$ cat src/rtl/timer_bus_bridge_if.sv
// Core-side load/store request and response channels of the timer bridge.
// The core drives the master modport and the bridge uses the slave modport.
interface timer_bus_bridge_if;
  logic        req_valid_i;
  logic        req_ready_o;
  logic        req_we_i;
  logic [31:0] req_addr_i;
  logic [31:0] req_wdata_i;
  logic [3:0]  req_be_i;
  logic        resp_valid_o;
  logic        resp_ready_i;
  logic [31:0] resp_rdata_o;
  logic        resp_err_o;

  modport master (
    output req_valid_i, req_we_i, req_addr_i, req_wdata_i, req_be_i, resp_ready_i,
    input  req_ready_o, resp_valid_o, resp_rdata_o, resp_err_o
  );

  modport slave (
    input  req_valid_i, req_we_i, req_addr_i, req_wdata_i, req_be_i, resp_ready_i,
    output req_ready_o, resp_valid_o, resp_rdata_o, resp_err_o
  );
endinterface

$ cat src/rtl/timer_bus_bridge.sv
// Bridges single-beat core loads/stores onto the CSR unit's mtime/mtimecmp
// port. Partial stores are done as read-modify-write. One request in flight.
module timer_bus_bridge #(
  parameter logic [31:0] MTIME_LO_ADDR    = 32'h0200_BFF8,
  parameter logic [31:0] MTIME_HI_ADDR    = 32'h0200_BFFC,
  parameter logic [31:0] MTIMECMP_LO_ADDR = 32'h0200_4000,
  parameter logic [31:0] MTIMECMP_HI_ADDR = 32'h0200_4004
) (
  input  logic                 clk,
  input  logic                 rst,
  timer_bus_bridge_if.slave    bus,
  output logic                 mtimeWe_o,
  output logic [31:0]          mtimeAddress_o,
  output logic [31:0]          mtimeData_o,
  input  logic [31:0]          mtimeData_i
);

  typedef enum logic [2:0] {IDLE, READ, RMW_READ, WRITE, RESP} state_t;

  localparam logic [31:0] WIN_ADDR [4] = '{MTIME_LO_ADDR, MTIME_HI_ADDR,
                                            MTIMECMP_LO_ADDR, MTIMECMP_HI_ADDR};

  state_t      state_reg;
  logic [31:0] addr_reg;
  logic [31:0] wdata_reg;
  logic [3:0]  be_reg;
  logic [31:0] merge_reg;
  logic        req_ready_reg;
  logic        resp_valid_reg;
  logic [31:0] resp_rdata_reg;
  logic        resp_err_reg;
  logic        mtime_we_reg;

  logic [3:0]  hit_vec;
  logic [31:0] merged_word;
  logic        accept;
  logic        req_bad;

  // The timer port address and write data come straight from the latched
  // address and the (possibly merged) write word, so they hold between requests.
  assign mtimeAddress_o   = addr_reg;
  assign mtimeData_o      = merge_reg;
  assign mtimeWe_o        = mtime_we_reg;
  assign bus.req_ready_o  = req_ready_reg;
  assign bus.resp_valid_o = resp_valid_reg;
  assign bus.resp_rdata_o = resp_rdata_reg;
  assign bus.resp_err_o   = resp_err_reg;

  assign accept  = bus.req_valid_i & req_ready_reg;
  assign req_bad = (bus.req_addr_i[1:0] != 2'b00) | ~(|hit_vec);

  genvar gi;
  // Window decode: one comparator per timer register.
  generate
    for (gi = 0; gi < 4; gi++) begin : g_hit
      assign hit_vec[gi] = (bus.req_addr_i == WIN_ADDR[gi]);
    end
  endgenerate

  // Byte merge for partial stores: enabled bytes from the store, rest from the CSR.
  generate
    for (gi = 0; gi < 4; gi++) begin : g_merge
      assign merged_word[8*gi +: 8] = be_reg[gi] ? wdata_reg[8*gi +: 8]
                                                 : mtimeData_i[8*gi +: 8];
    end
  endgenerate

  // Request sequencer with all core- and CSR-facing outputs registered.
  always_ff @(posedge clk or negedge rst) begin
    if (!rst) begin
      state_reg      <= IDLE;
      addr_reg       <= '0;
      wdata_reg      <= '0;
      be_reg         <= '0;
      merge_reg      <= '0;
      req_ready_reg  <= 1'b0;
      resp_valid_reg <= 1'b0;
      resp_rdata_reg <= '0;
      resp_err_reg   <= 1'b0;
      mtime_we_reg   <= 1'b0;
    end else begin
      case (state_reg)
        IDLE: begin
          req_ready_reg <= 1'b1;
          if (accept) begin
            req_ready_reg  <= 1'b0;
            addr_reg       <= bus.req_addr_i;
            wdata_reg      <= bus.req_wdata_i;
            be_reg         <= bus.req_be_i;
            resp_rdata_reg <= '0;
            resp_err_reg   <= 1'b0;
            if (req_bad) begin
              resp_err_reg   <= 1'b1;
              resp_valid_reg <= 1'b1;
              state_reg      <= RESP;
            end else if (!bus.req_we_i) begin
              state_reg <= READ;
            end else if (bus.req_be_i == 4'b1111) begin
              merge_reg    <= bus.req_wdata_i;
              mtime_we_reg <= 1'b1;
              state_reg    <= WRITE;
            end else if (bus.req_be_i == 4'b0000) begin
              resp_valid_reg <= 1'b1;
              state_reg      <= RESP;
            end else begin
              state_reg <= RMW_READ;
            end
          end
        end
        READ: begin
          resp_rdata_reg <= mtimeData_i;
          resp_valid_reg <= 1'b1;
          state_reg      <= RESP;
        end
        RMW_READ: begin
          merge_reg    <= merged_word;
          mtime_we_reg <= 1'b1;
          state_reg    <= WRITE;
        end
        WRITE: begin
          mtime_we_reg   <= 1'b0;
          resp_valid_reg <= 1'b1;
          state_reg      <= RESP;
        end
        RESP: begin
          if (bus.resp_ready_i) begin
            resp_valid_reg <= 1'b0;
            req_ready_reg  <= 1'b1;
            state_reg      <= IDLE;
          end
        end
        default: begin
          state_reg      <= IDLE;
          mtime_we_reg   <= 1'b0;
          resp_valid_reg <= 1'b0;
          req_ready_reg  <= 1'b0;
        end
      endcase
    end
  end

endmodule
$ cat src/flat_wrapper.sv
// flat-port wrapper written by rule: the top's interface ports become plain ports
module timer_bus_bridge_flat 
#(
  parameter logic [31:0] MTIME_LO_ADDR    = 32'h0200_BFF8,
  parameter logic [31:0] MTIME_HI_ADDR    = 32'h0200_BFFC,
  parameter logic [31:0] MTIMECMP_LO_ADDR = 32'h0200_4000,
  parameter logic [31:0] MTIMECMP_HI_ADDR = 32'h0200_4004
)
  (clk, rst, mtimeWe_o, mtimeAddress_o, mtimeData_o, mtimeData_i, bus_req_valid_i, bus_req_we_i, bus_req_addr_i, bus_req_wdata_i, bus_req_be_i, bus_resp_ready_i, bus_req_ready_o, bus_resp_valid_o, bus_resp_rdata_o, bus_resp_err_o);
  timer_bus_bridge_if bus_i ();
  input  logic clk;
  input  logic rst;
  output logic mtimeWe_o;
  output logic [31:0] mtimeAddress_o;
  output logic [31:0] mtimeData_o;
  input  logic [31:0] mtimeData_i;
  input wire logic [$bits(bus_i.req_valid_i)-1:0] bus_req_valid_i;
  input wire logic [$bits(bus_i.req_we_i)-1:0] bus_req_we_i;
  input wire logic [$bits(bus_i.req_addr_i)-1:0] bus_req_addr_i;
  input wire logic [$bits(bus_i.req_wdata_i)-1:0] bus_req_wdata_i;
  input wire logic [$bits(bus_i.req_be_i)-1:0] bus_req_be_i;
  input wire logic [$bits(bus_i.resp_ready_i)-1:0] bus_resp_ready_i;
  output wire logic [$bits(bus_i.req_ready_o)-1:0] bus_req_ready_o;
  output wire logic [$bits(bus_i.resp_valid_o)-1:0] bus_resp_valid_o;
  output wire logic [$bits(bus_i.resp_rdata_o)-1:0] bus_resp_rdata_o;
  output wire logic [$bits(bus_i.resp_err_o)-1:0] bus_resp_err_o;
  assign bus_i.req_valid_i = bus_req_valid_i;
  assign bus_i.req_we_i = bus_req_we_i;
  assign bus_i.req_addr_i = bus_req_addr_i;
  assign bus_i.req_wdata_i = bus_req_wdata_i;
  assign bus_i.req_be_i = bus_req_be_i;
  assign bus_i.resp_ready_i = bus_resp_ready_i;
  assign bus_req_ready_o = bus_i.req_ready_o;
  assign bus_resp_valid_o = bus_i.resp_valid_o;
  assign bus_resp_rdata_o = bus_i.resp_rdata_o;
  assign bus_resp_err_o = bus_i.resp_err_o;
  timer_bus_bridge #(.MTIME_LO_ADDR(MTIME_LO_ADDR), .MTIME_HI_ADDR(MTIME_HI_ADDR), .MTIMECMP_LO_ADDR(MTIMECMP_LO_ADDR), .MTIMECMP_HI_ADDR(MTIMECMP_HI_ADDR)) u_core (.clk(clk), .rst(rst), .bus(bus_i), .mtimeWe_o(mtimeWe_o), .mtimeAddress_o(mtimeAddress_o), .mtimeData_o(mtimeData_o), .mtimeData_i(mtimeData_i));
endmodule
$ cat config.mk
export PLATFORM = asap7
export DESIGN_NAME = timer_bus_bridge_flat
export DESIGN_NICKNAME = d
export VERILOG_FILES = /design/src/rtl/timer_bus_bridge_if.sv /design/src/rtl/timer_bus_bridge.sv /design/src/flat_wrapper.sv
export SDC_FILE = /design/constraint.sdc
export NUM_CORES = 1
export LEC_CHECK = 0
export BUFFER_PORTS_ARGS = -buffer_cell BUFx2_ASAP7_75t_R
export CAP_MARGIN = 10
export CORE_MARGIN = 2
export CORE_UTILIZATION = 59
export CORNER = WC
export DETAILED_ROUTE_END_ITERATION = 12
export MAX_ROUTING_LAYER = M5
export PLACE_DENSITY = 0.88
export SLEW_MARGIN = 20
export SYNTH_ARGS = -nofsm -noshare
export SYNTH_HDL_FRONTEND = slang
export SYNTH_SLANG_ARGS = --single-unit
export TNS_END_PERCENT = 50
$ cat constraint.sdc
# times in ps, capacitances in fF
create_clock -name clk -period 620 [get_ports clk]
set_input_delay 31 -clock clk [delete_from_list [all_inputs] [get_ports clk]]
set_output_delay 31 -clock clk [all_outputs]
set_load 3 [all_outputs]
Yosys cells after proc, flatten, opt, wreduce, memory -nomap -nowiden --
Index checks and enable logic that the tools add are counted. Widths: inputs -> output; s select.
Operators by class: add/sub/neg operators 0, div/mod/pow operators 0, reductions and logical operators 16, equal/unequal tests 17, $lt $le $gt $ge 0, shifts and indexed selects 0, multiply operators 0, bitwise operators 6, multiplexer cells 34
Operators with widths (count):
- $mux 32 | 5
- $eq 32x26->1 const B | 4
- $pmux 32 s2 | 2
- $mux 8 | 4
- $mux 3 | 6
- $mux 1 | 13
- $pmux 3 s4 | 1
- $reduce_and 5->1 | 2
- $reduce_and 2->1 | 4
- $eq 3x2->1 const B | 2
- $ne 2x2->1 const B | 3
- $ne 3x2->1 const B | 2
- $pmux 1 s3 | 2
- $reduce_and 6->1 | 1
- $reduce_bool 2->1 | 3
- $eq 4x4->1 const B | 1
- $logic_not 4->1 | 1
- $ne 2x1->1 const B | 2
- $not 1->1 | 4
- $pmux 1 s4 | 1
- $reduce_or 2->1 | 2
- $reduce_or 4->1 | 1
- $eq 3x1->1 const B | 1
- $eq 3x3->1 const B | 1
- other kinds (5) | 5
Word-level totals: memories 0, word-level logic and storage cells 83, bits in latches 0, ROM bits 0, output and inout bits 100, bits in writable memories 0, register bits after elaboration 139

Longest topological paths before layout --
Gate-level depths: netlist of run 1.
depth in word-level cells 7, gate-level depth with buffers 8, mapped depth without buffers 6

Worst setup path after synthesis of run 1 --
OpenSTA, ideal clock, no wires.
path kind register to register, start point reg u_core.state_reg[2], end point reg u_core.merge_reg[10] (netlist: u_core.mtimeData_o[10]), data arrival time 389.5 ps, period minus slack after synthesis 430.6 ps, cell stages (with the launch flop) 8, setup slack 189.4 ps, library setup time 41.0 ps, buffers on the path 3, path through DFFASRHQNx1 AND3x1 AND3x1 BUFx3 BUFx3 BUFx3 AOI22x1 OAI22x1
On the way: cells in the longest elaborated chain, start to end 3, elaborated cells on any way between the ends 9, classes of those cells eq/ne (5); mux (1); reduce/logical (3)
RTL lines:
- from (decl) | line timer_bus_bridge.sv:23 | state_t state_reg;
- from (signal assigned) | line timer_bus_bridge.sv:71 | state_reg <= IDLE;
- from (signal assigned) | line timer_bus_bridge.sv:95 | state_reg <= RESP;
- from (signal assigned) | line timer_bus_bridge.sv:97 | state_reg <= READ;
- $eq 3x2->1 / $logic_not 3->1 (equally long branches) | line timer_bus_bridge.sv:82 | case (state_reg)
- $reduce_bool 2->1 (no line) (tied with other cells)
- $reduce_and 5->1 (no line)
- to (signal assigned) | line timer_bus_bridge.sv:99 | merge_reg <= bus.req_wdata_i;
- to (signal assigned) | line timer_bus_bridge.sv:116 | merge_reg <= merged_word;
- to (decl) | line timer_bus_bridge.sv:27 | logic [31:0] merge_reg;
Parallel ways exist; a longest one is shown, timed or not. A chain may end at the register's enable or synchronous reset.

Worst setup path in the final report of run 1 --
start point reg u_core.state_reg[2], end point reg u_core.merge_reg[15] (netlist: u_core.mtimeData_o[15])
Same word-level chain as after synthesis.

==> reports/metrics.yaml, run 1 <==
grt_pass1_vias: 8375
yosysSeqAreaShare_pct: 51.95
grt_max_degree: 82
synth.distinct_cells: 30
min_to: "u_core.wdata_reg[22]"
skew_ps: 8.362
drt-m2-wl_microns: 1026
cts_resized: 0
post_route_cells_drive_above_1_share_pct: 47.41
max_freq_mhz: 1593
worstHoldStart: "bus_req_wdata_i[22]"
peakVddDrop_mv: 3.428
fp-row-count: 47
synthToLayoutAreaGrowth_pct: 53.10
numPortBuffers: 204
grt_pass1_wl_microns: 4481
crit_fanout: 64
syn_avg_cell_area_sq_um: 0.1489
maxCapViolations: 0
clk_pin_slew_ps: 23
violations: "setup timing"
rrSetupSlack_ps: -8
synth_seq_cells: 139
worstSetupPathType: "flop to flop"
hold_class: "primary input to flop"
power_density_mw_per_mm2: 7214
viasPerCell: 7.184
fp.dieW_microns: 17.11
drtIter0Drc: 339
core-area_sq_um: 165.1
dr_wl_m4_microns: 683
cts.sinks: 139
clk-insertion-delay-late_ps: 124
ant_nets: 0
critPathArrivalTime_ps: 718
p_leak_nw: 1714
crit_path_start_kind: "flop"
n_antenna_cell: 0
grt-ovfl-total: 0
finalWeightedCongestion: 0.6764
setup_ws_ps: -7.700
min_period_over_period_pct: 101.2
vias: 10650
dr.pass1.iters: 4
cts_buffers: 17
ctsLongestPathBuffers: 2
dp_hpwl_microns: 1743
period_minus_slack_ps: 627.7
r2r-start: "u_core.state_reg[2]"
drc: 0
dp_slack_ps: 105.6
die_h_microns: 17.11
r2r_cells: 7
max-slew-margin-rel_pct: 15.03
hold_depth: 4
dieArea_sq_um: 292.8
initial_core_util_pct: 61.42
hold_violations: 0
m3WireLength_microns: 2004
cts_tree: "built"
drt_wl_total_microns: 3909
setup_violations: 5
report.final.slew_viol_count: 0
outcome: "complete, but fails checks"
r2r_end: "u_core.mtimeData_o[15]"
wl_per_cell_microns: 2.638
worstMarginPinSlew_ps: 271.9
ys.warnings.count: 1
h-tree-depth: 4
syn_inst: 681
clockRootBuffer: "BUFx4"
required_ps: 710
fin_total_pwr_mw: 1.120
io_pins: 205
fin_nets: 1481
end_kind: "flop"
syn_area_sq_um: 101.4
grt_usage_pct: 15.38
[metrics by stage]
step	cell area, sq um	hold slack (ps)	utilization, %	instances	setup TNS, ps
detailed placement	121.7	68.46	73.71	1078	0
CTS	143.4	-58.55	86.84	1335	0
global route	155.3	2.278	94.03	1482	-48.00
global placement	121.7	67.72	73.71	1078	0
finish	155.3	3.918	94.03	1482	-29.38
floorplan	107.5	2.752	-	819	0
[where the power goes]
| part | internal [mW] | leakage (nW) | switching (mW) |
|---|---|---|---|
| logic | 0.245 | 1300 | 0.288 |
| registers | 0.295 | 307 | 0.0815 |
| clock network | 0.127 | 103 | 0.0814 |
[cell usage after synthesis]
cell type    instances  area share (%)
AND2x2               1           0.086
AND3x1               6            0.52
AND4x1               4            0.40
AND5x1               3            0.34
AO21x1             106             9.1
AO32x1               1            0.11
AOI211x1             1            0.17
AOI21x1              1            0.11
AOI221x1             1            0.20
AOI22x1             32             4.6
BUFx12f              3            0.78
BUFx2               30             2.2
BUFx3               12             1.0
BUFx4                2            0.20
BUFx4f               1            0.11
BUFx5                1            0.11
DFFASRHQNx1        139              52
INVx1              109             4.7
NAND2x1              3            0.26
NOR2x1             105             9.1
NOR2x2               1            0.14
NOR3x1               2            0.32
OA211x2              1            0.11
OA21x2              36             3.6
OAI21x1             33             3.8
OAI22x1             32             4.6
OR2x2                1           0.086
OR3x1                6            0.52
OR4x1                7            0.70
TIEHIx1              1           0.043
[cell families (layout without fill, tap and decap cells)]
| group | after synthesis | after routing | synth area share [%] |
|---|---|---|---|
| compound gates | 244 | 244 | 26.48 |
| other cells | 1 | 139 | 0.04312 |
| buf+inv | 158 | 727 | 9.099 |
| flops | 139 | 139 | 51.95 |
| simple gates | 139 | 139 | 12.43 |
[layout by cell type, fill, tap and decap left out, drive strengths merged]
| master | instances |
|---|---|
| OR3 | 6 |
| AOI21 | 1 |
| OA211 | 1 |
| AND2 | 1 |
| AND4 | 4 |
| OAI21 | 33 |
| NOR3 | 2 |
| NAND2 | 3 |
| AND3 | 6 |
| AOI211 | 1 |
| OAI22 | 32 |
| OA21 | 36 |
| TIEHI | 139 |
| BUF | 614 |
| AOI221 | 1 |
| AND5 | 3 |
| AOI22 | 32 |
| DFFASRHQN | 139 |
| AO32 | 1 |
| AO21 | 106 |
| INV | 113 |
| OR2 | 1 |
| OR4 | 7 |
| NOR2 | 106 |
[what timing repair did]
item | CTS | global route
hold endpoints to repair | 217 | 141
hold buffers | 226 | 139
setup buffers | 0 | 0
[area by class of cell]
| cell class | count | area [sq um] |
|---|---|---|
| Sequential cell | 139 | 52.69 |
| Timing Repair Buffer | 587 | 44.34 |
| Multi-Input combinational cell | 383 | 39.47 |
| Fill cell | 390 | 9.856 |
| Tie cell | 139 | 6.080 |
| Clock buffer | 27 | 4.899 |
| Inverter | 109 | 4.768 |
| Tap cell | 94 | 2.741 |
| Clock inverter | 4 | 0.3062 |
[worst max path at each step]
| stage | start | to | slack (ps) | cells past startpoint |
|---|---|---|---|---|
| 3_3_place_gp | u_core.state_reg[2] | u_core.mtimeData_o[14] | 112 | 5 |
| 2_1_floorplan | u_core.state_reg[2] | u_core.mtimeData_o[10] | 189 | 7 |
| 6_report | u_core.state_reg[2] | u_core.mtimeData_o[15] | -8 | 7 |
| 5_1_grt | u_core.state_reg[2] | u_core.mtimeData_o[17] | -16 | 7 |
| 4_1_cts | u_core.state_reg[2] | u_core.mtimeData_o[15] | 43 | 7 |
| 3_5_place_dp | u_core.state_reg[2] | u_core.mtimeData_o[15] | 106 | 5 |
[critical path, stage by stage (launching register included)]
cell         delay [ps]
DFFASRHQNx1         124
AND3x1               73
AND3x1               77
BUFx5               116
AOI22x1              49
BUFx2                47
OAI22x1              22
BUFx2                40
[routing by layer]
layer	up-vias	share of wire (%)	track usage (%)
M7	-	0	-
M6	0	0	-
M5	0	5.0	4.832
M4	174	17	5.005
M3	1509	51	24.72
M2	5459	26	23.14
M1	3504	-	-
Power figures use the tool's default switching activity.
==> run 2, diff against run 1 <==
- REMOVE_ABC_BUFFERS: default -> 1
- clock period: 620 -> 780 ps (I/O delays scaled with it)
==> run 2 against run 1 <==
Effect of this change:
- sequential power shrank 20%
- fmax grew 6.2%
- global-route usage grew 0.075 points
- highest routed layer unchanged
- power shrank 24%
- largest cell class unchanged
- clock skew grew 0.91 ps
- setup slack gained 200 ps
- critical path depth is the same
- the flow now finishes without violations
==> reports/metrics.yaml, run 2 (synthesis results as in run 1) <==
outcome: "finished, final reports clean"
grt_max_degree: 106
final_cell_mix: "491 x BUFx2, 139 x DFFASRHQNx1, 139 x TIEHIx1"
initial_core_util_pct: 61.42
power_density_mw_per_mm2: 5722
clockRootBuffer: "BUFx4"
grt_pass1_vias: 8312
crit_fanout: 20
crit_chain: "AND3x1, AND3x1, NOR2x1, NOR2x2, BUFx5, OAI22x1, BUFx2"
setup_ws_ps: 188.7
fin_total_pwr_mw: 0.8567
finalWeightedCongestion: 0.6178
viasPerCell: 7.092
h-tree-depth: 4
ant_nets: 0
critPathArrivalTime_ps: 705
drt_wl_total_microns: 3479
max_freq_mhz: 1691
hold_violations: 0
drtIter0Drc: 335
wl_per_cell_microns: 2.480
crit_slowest_cell: "DFFASRHQNx1"
max-slew-margin-rel_pct: 19.87
report.final.slew_viol_count: 0
period_minus_slack_ps: 591.3
synthToLayoutAreaGrowth_pct: 47.61
clk_pin_slew_ps: 26
grt_usage_pct: 15.45
dp_slack_ps: 248.7
core-area_sq_um: 165.1
grt_pass1_wl_microns: 4528
p_leak_nw: 1598
post-route-util_pct: 90.66
maxCapViolations: 0
hold_class: "primary input to flop"
worstMarginPinSlew_ps: 256.4
mostFrequentLayoutCell: "BUFx2"
grt-ovfl-total: 0
worst_path_most_repeated_cell: "AND3x1"
setup_violations: 0
drc: 0
place_area_sq_um: 121.6
dieArea_sq_um: 292.8
cts_tree: "built"
post_route_cells_drive_above_1_share_pct: 44.23
dr.pass1.iters: 4
max_stage_delay_ps: 128
fp.dieW_microns: 17.11
cts_buffers: 17
peakVddDrop_mv: 2.145
dp_hpwl_microns: 1719
rsz0062_at_grt: "no"
crit_path_start_kind: "flop"
design_area_sq_um: 149.7
end_kind: "flop"
switching_share_pct: 40.46
ctsLongestPathBuffers: 2
numPortBuffers: 204
fin_tns_setup_ps: 0
p_sw_mw: 0.3466
required_ps: 894
n_antenna_cell: 0
min_period_over_period_pct: 75.80
power_frac_comb_pct: 45.4
worstSetupPathType: "flop to flop"
internal_power_mw: 0.5084
die_h_microns: 17.11
p_seq_share_pct: 35.0
cts.sinks: 139
p_clk_share_pct: 19.6
io_pins: 205
fin_nets: 1401
skew_ps: 9.270
clk-insertion-delay-late_ps: 126
fp-row-count: 47
vias: 9950
cts_setup_buffers: 0
run 2: critical path, delay by kind of cell (launching register included):
family	cells	cell delay [ps]
compound gates	1	26
buf+inv	2	137
flops	1	128
simple gates	4	281
run 2: per-layer routing:
layer / GRT usage, % / routed length, microns / vias up
M7: - / 0 / -
M6: - / 0 / 0
M5: 2.748 / 126 / 0
M4: 5.504 / 604 / 143
M3: 24.04 / 1754 / 1326
M2: 25.66 / 994 / 5136
M1: - / - / 3345
run 2: worst paths after layout:
path,from,end,slack [ps],cells after the start
max in group asynchronous,rst,u_core.wdata_reg[26],643,7
hold reg to reg,u_core.mtimeData_o[10],u_core.mtimeData_o[10],84,1
setup reg to reg,u_core.state_reg[2],u_core.mtimeData_o[14],189,7
setup / recovery,u_core.state_reg[2],u_core.mtimeData_o[14],189,7
min in group asynchronous,rst,u_core.mtimeData_o[9],4,5
hold / removal,bus_req_wdata_i[6],u_core.wdata_reg[6],4,4
run 2: per-stage QoR:
step | std cells | hold slack (ps)
5_1_grt | 1403 | 0.3097
6_report | 1403 | 3.780
3_5_place_dp | 1077 | 77.01
3_3_place_gp | 1077 | 75.86
2_1_floorplan | 770 | 10.75
4_1_cts | 1333 | -50.17
run 2: what timing repair did:
| item | CTS | global route |
|---|---|---|
| hold buffers | 224 | 64 |
| hold endpoints to repair | 222 | 54 |
| setup endpoints to repair | 0 | 0 |
run 2: area by class of cell:
class | instances | area [sq um]
clock buffers | 22 | 4.359
clock inverters | 10 | 1.137
fillers | 506 | 15.43
inverters | 109 | 4.768
multi-input cells | 383 | 39.47
flip-flops and latches | 139 | 52.69
well taps | 94 | 2.741
tie cells | 139 | 6.080
repair buffers | 507 | 38.48
run 2: power groups by stage:
stage	registers [mW]	clock network, mW	logic [mW]
4_1_cts	0.296	0.166	0.355
2_1_floorplan	0.290	0	0.282
6_report	0.300	0.168	0.389
3_3_place_gp	0.297	0	0.309
5_1_grt	0.301	0.173	0.402
3_5_place_dp	0.298	0	0.314
==> run 3, diff against run 2 <==
- ABC_AREA: default -> 1
- CORE_UTILIZATION: 59 -> 55
- PLACE_DENSITY: 0.88 -> 0.82
- clock period: 780 -> 610 ps (I/O delays scaled with it)
==> run 3 against run 2 <==
Effect of this change:
- critical path type unchanged
- area after synthesis up 8.2%
- non-clock buffer count up 24
- setup slack worse by 110 ps
- utilization down 9.4 points
- combinational power up 67%
- largest cell class unchanged
- sequential power up 36%
- cell area up 4.9%
- via count down 0.65%
- clock-buffer cell count up 2
- sequential share of layout area down 1.6 points
- fmax up 12%
==> reports/metrics.yaml, run 3 <==
outcome: "finished, final reports clean"
crit_start: "u_core.state_reg[1]"
seq_area_sq_um: 52.69
viasPerCell: 6.357
yosysMostFrequentCell: "DFFASRHQNx1"
yosysSeqAreaShare_pct: 48.02
grt_max_degree: 80
cts.sinks: 139
max-slew-margin-rel_pct: 18.93
maxCapViolations: 0
setup_ws_ps: 83.15
ys.warnings.count: 1
max_stage_delay_ps: 114
peakVddDrop_mv: 3.007
drc: 0
final_cell_mix: "519 x BUFx2, 139 x DFFASRHQNx1, 139 x TIEHIx1"
end_kind: "flop"
drt_wl_total_microns: 3105
crit_path_start_kind: "flop"
rsz0062_at_grt: "no"
dp_hpwl_microns: 1869
multi_input_comb_area_sq_um: 45.37
r2r-start: "u_core.state_reg[1]"
power_density_mw_per_mm2: 8054
required_ps: 700
crit_fanout: 19
io_pins: 205
synthToLayoutAreaGrowth_pct: 43.16
worstHoldStart: "bus_resp_ready_i"
critPathArrivalTime_ps: 616
synth_seq_cells: 139
synthTopCellsByArea: "DFFASRHQNx1 48%, AO21x1 11%, NOR2x1 10%, NAND2x1 7.4%, BUFx2 5.0%"
fp.dieW_microns: 18.12
period_minus_slack_ps: 526.9
grt_usage_pct: 14.12
synth.distinct_cells: 24
ant_nets: 0
worstSetupPathType: "flop to flop"
worstMarginPinSlew_ps: 259.4
wl_per_cell_microns: 1.997
clk-insertion-delay-late_ps: 122
design_area_sq_um: 157.1
mostFrequentLayoutCell: "BUFx2"
synth_top_area_share_pct: 48.02
post_route_cells_drive_above_1_share_pct: 42.12
n_antenna_cell: 0
max_freq_mhz: 1898
grt_pass1_vias: 9053
die_h_microns: 18.12
grt-ovfl-total: 0
drtIter0Drc: 218
dr.pass1.iters: 4
cts_tree: "built"
cts_buffers: 17
finalNonFillerCells: 1555
dp_slack_ps: 104.9
finalWeightedCongestion: 0.6367
vias: 9885
hold_class: "primary input to flop"
p_leak_nw: 1512
fill_cells: 835
numPortBuffers: 204
setup_violations: 0
min_period_over_period_pct: 86.37
hold_violations: 0
yosys.area.top_type: "DFFASRHQNx1"
syn_inst: 833
grt_pass1_wl_microns: 4563
dieArea_sq_um: 328.5
synth_top_cells_by_count: "139 x DFFASRHQNx1, 136 x AO21x1, 129 x NOR2x1"
initial_core_util_pct: 56.76
clockRootBuffer: "BUFx4"
async_reset_ff_share_pct: 100.0
report.final.slew_viol_count: 0
skew_ps: 7.747
syn_area_sq_um: 109.7
clk_pin_slew_ps: 23
ctsLongestPathBuffers: 2
place_area_sq_um: 128.9
dp.cells: 1210
fin_nets: 1545
crit_chain: "AND3x4, INVx2, NOR2x2, AO21x1, INVx1, BUFx6f, AO32x1, BUFx2"
fin_total_pwr_mw: 1.265
h-tree-depth: 4
synth-main-ff-cell: "DFFASRHQNx1"
fp-row-count: 51
core-area_sq_um: 193.3
syn_avg_cell_area_sq_um: 0.1317
crit_slowest_cell: "DFFASRHQNx1"
[run 3: cell count changes in the layout (fill, tap and decap cells not counted), sizes merged, moves of 4 or more]
cell	previous run	this run
AOI22	32	0
AO21	106	136
AO32	1	32
AND4	4	0
OAI22	32	0
BUF	529	555
AND2	1	39
INV	118	132
OR3	6	2
NOR2	106	130
NAND2	3	93
OAI21	33	38
OR4	7	1
OA21	36	3
[run 3: worst max-delay path, delay by kind of cell (launching register included)]
kind                   cells  cell delay (ps)
buffers and inverters      4              193
flip-flops                 1              114
AND/OR/NAND/NOR            2               94
AO/OA/AOI/OAI              2               89
[run 3: cell families after synthesis]
group / Yosys count / share of synthesized area (%)
AO/OA/AOI/OAI: 214 / 19.12
AND/OR/NAND/NOR: 274 / 22.22
buffers and inverters: 205 / 10.60
flip-flops: 139 / 48.02
other: 1 / 0.03986
[run 3: per-stage QoR]
stage	hold slack (ps)	setup TNS (ps)	util, %
after floorplan	2.252	-46598	-
after global placement	65.40	0	66.69
after detailed placement	64.94	0	66.69
after CTS	-57.17	0	78.82
after global routing	3.515	0	81.25
final	5.110	0	81.25
[run 3: worst paths after layout]
| path | to | slack [ps] | cells past startpoint |
|---|---|---|---|
| worst max-delay path | u_core.bus.resp_rdata_o[23] | 83 | 8 |
| worst min-delay path | u_core.state_reg[2] | 5 | 6 |
| worst max register to register | u_core.bus.resp_rdata_o[23] | 83 | 8 |
| worst min register to register | u_core.mtimeData_o[24] | 96 | 3 |
| max in group asynchronous | u_core.mtimeAddress_o[27] | 509 | 5 |
| min in group asynchronous | u_core.bus.resp_rdata_o[16] | 15 | 5 |
[run 3: metal layers]
metal	up-vias	routed length, microns	track usage, %
M1	3671	-	-
M6	0	0	-
M2	5172	937	22.54
M3	915	1573	22.94
M4	127	454	3.977
M5	0	140	3.327
M7	-	0	-
[run 3: cell type report]
type | count | share of cell area (%)
clock buffers | 24 | 2.812
clock inverters | 8 | 0.4455
multi-input cells | 488 | 28.88
repair buffers | 531 | 25.07
flip-flops and latches | 139 | 33.54
inverters | 124 | 3.481
well taps | 102 | 1.893
tie cells | 139 | 3.870
[run 3: power by group]
| group | internal, mW | total [mW] | switching, mW |
|---|---|---|---|
| clock network | 0.120 | 0.207 | 0.0863 |
| registers | 0.340 | 0.408 | 0.0674 |
| logic | 0.309 | 0.651 | 0.340 |
| total | 0.770 | 1.27 | 0.494 |
[run 3: what timing repair did]
item / in CTS / in global routing
hold buffers: 250 / 59
setup buffers: 0 / 0
hold endpoints to repair: 216 / 34
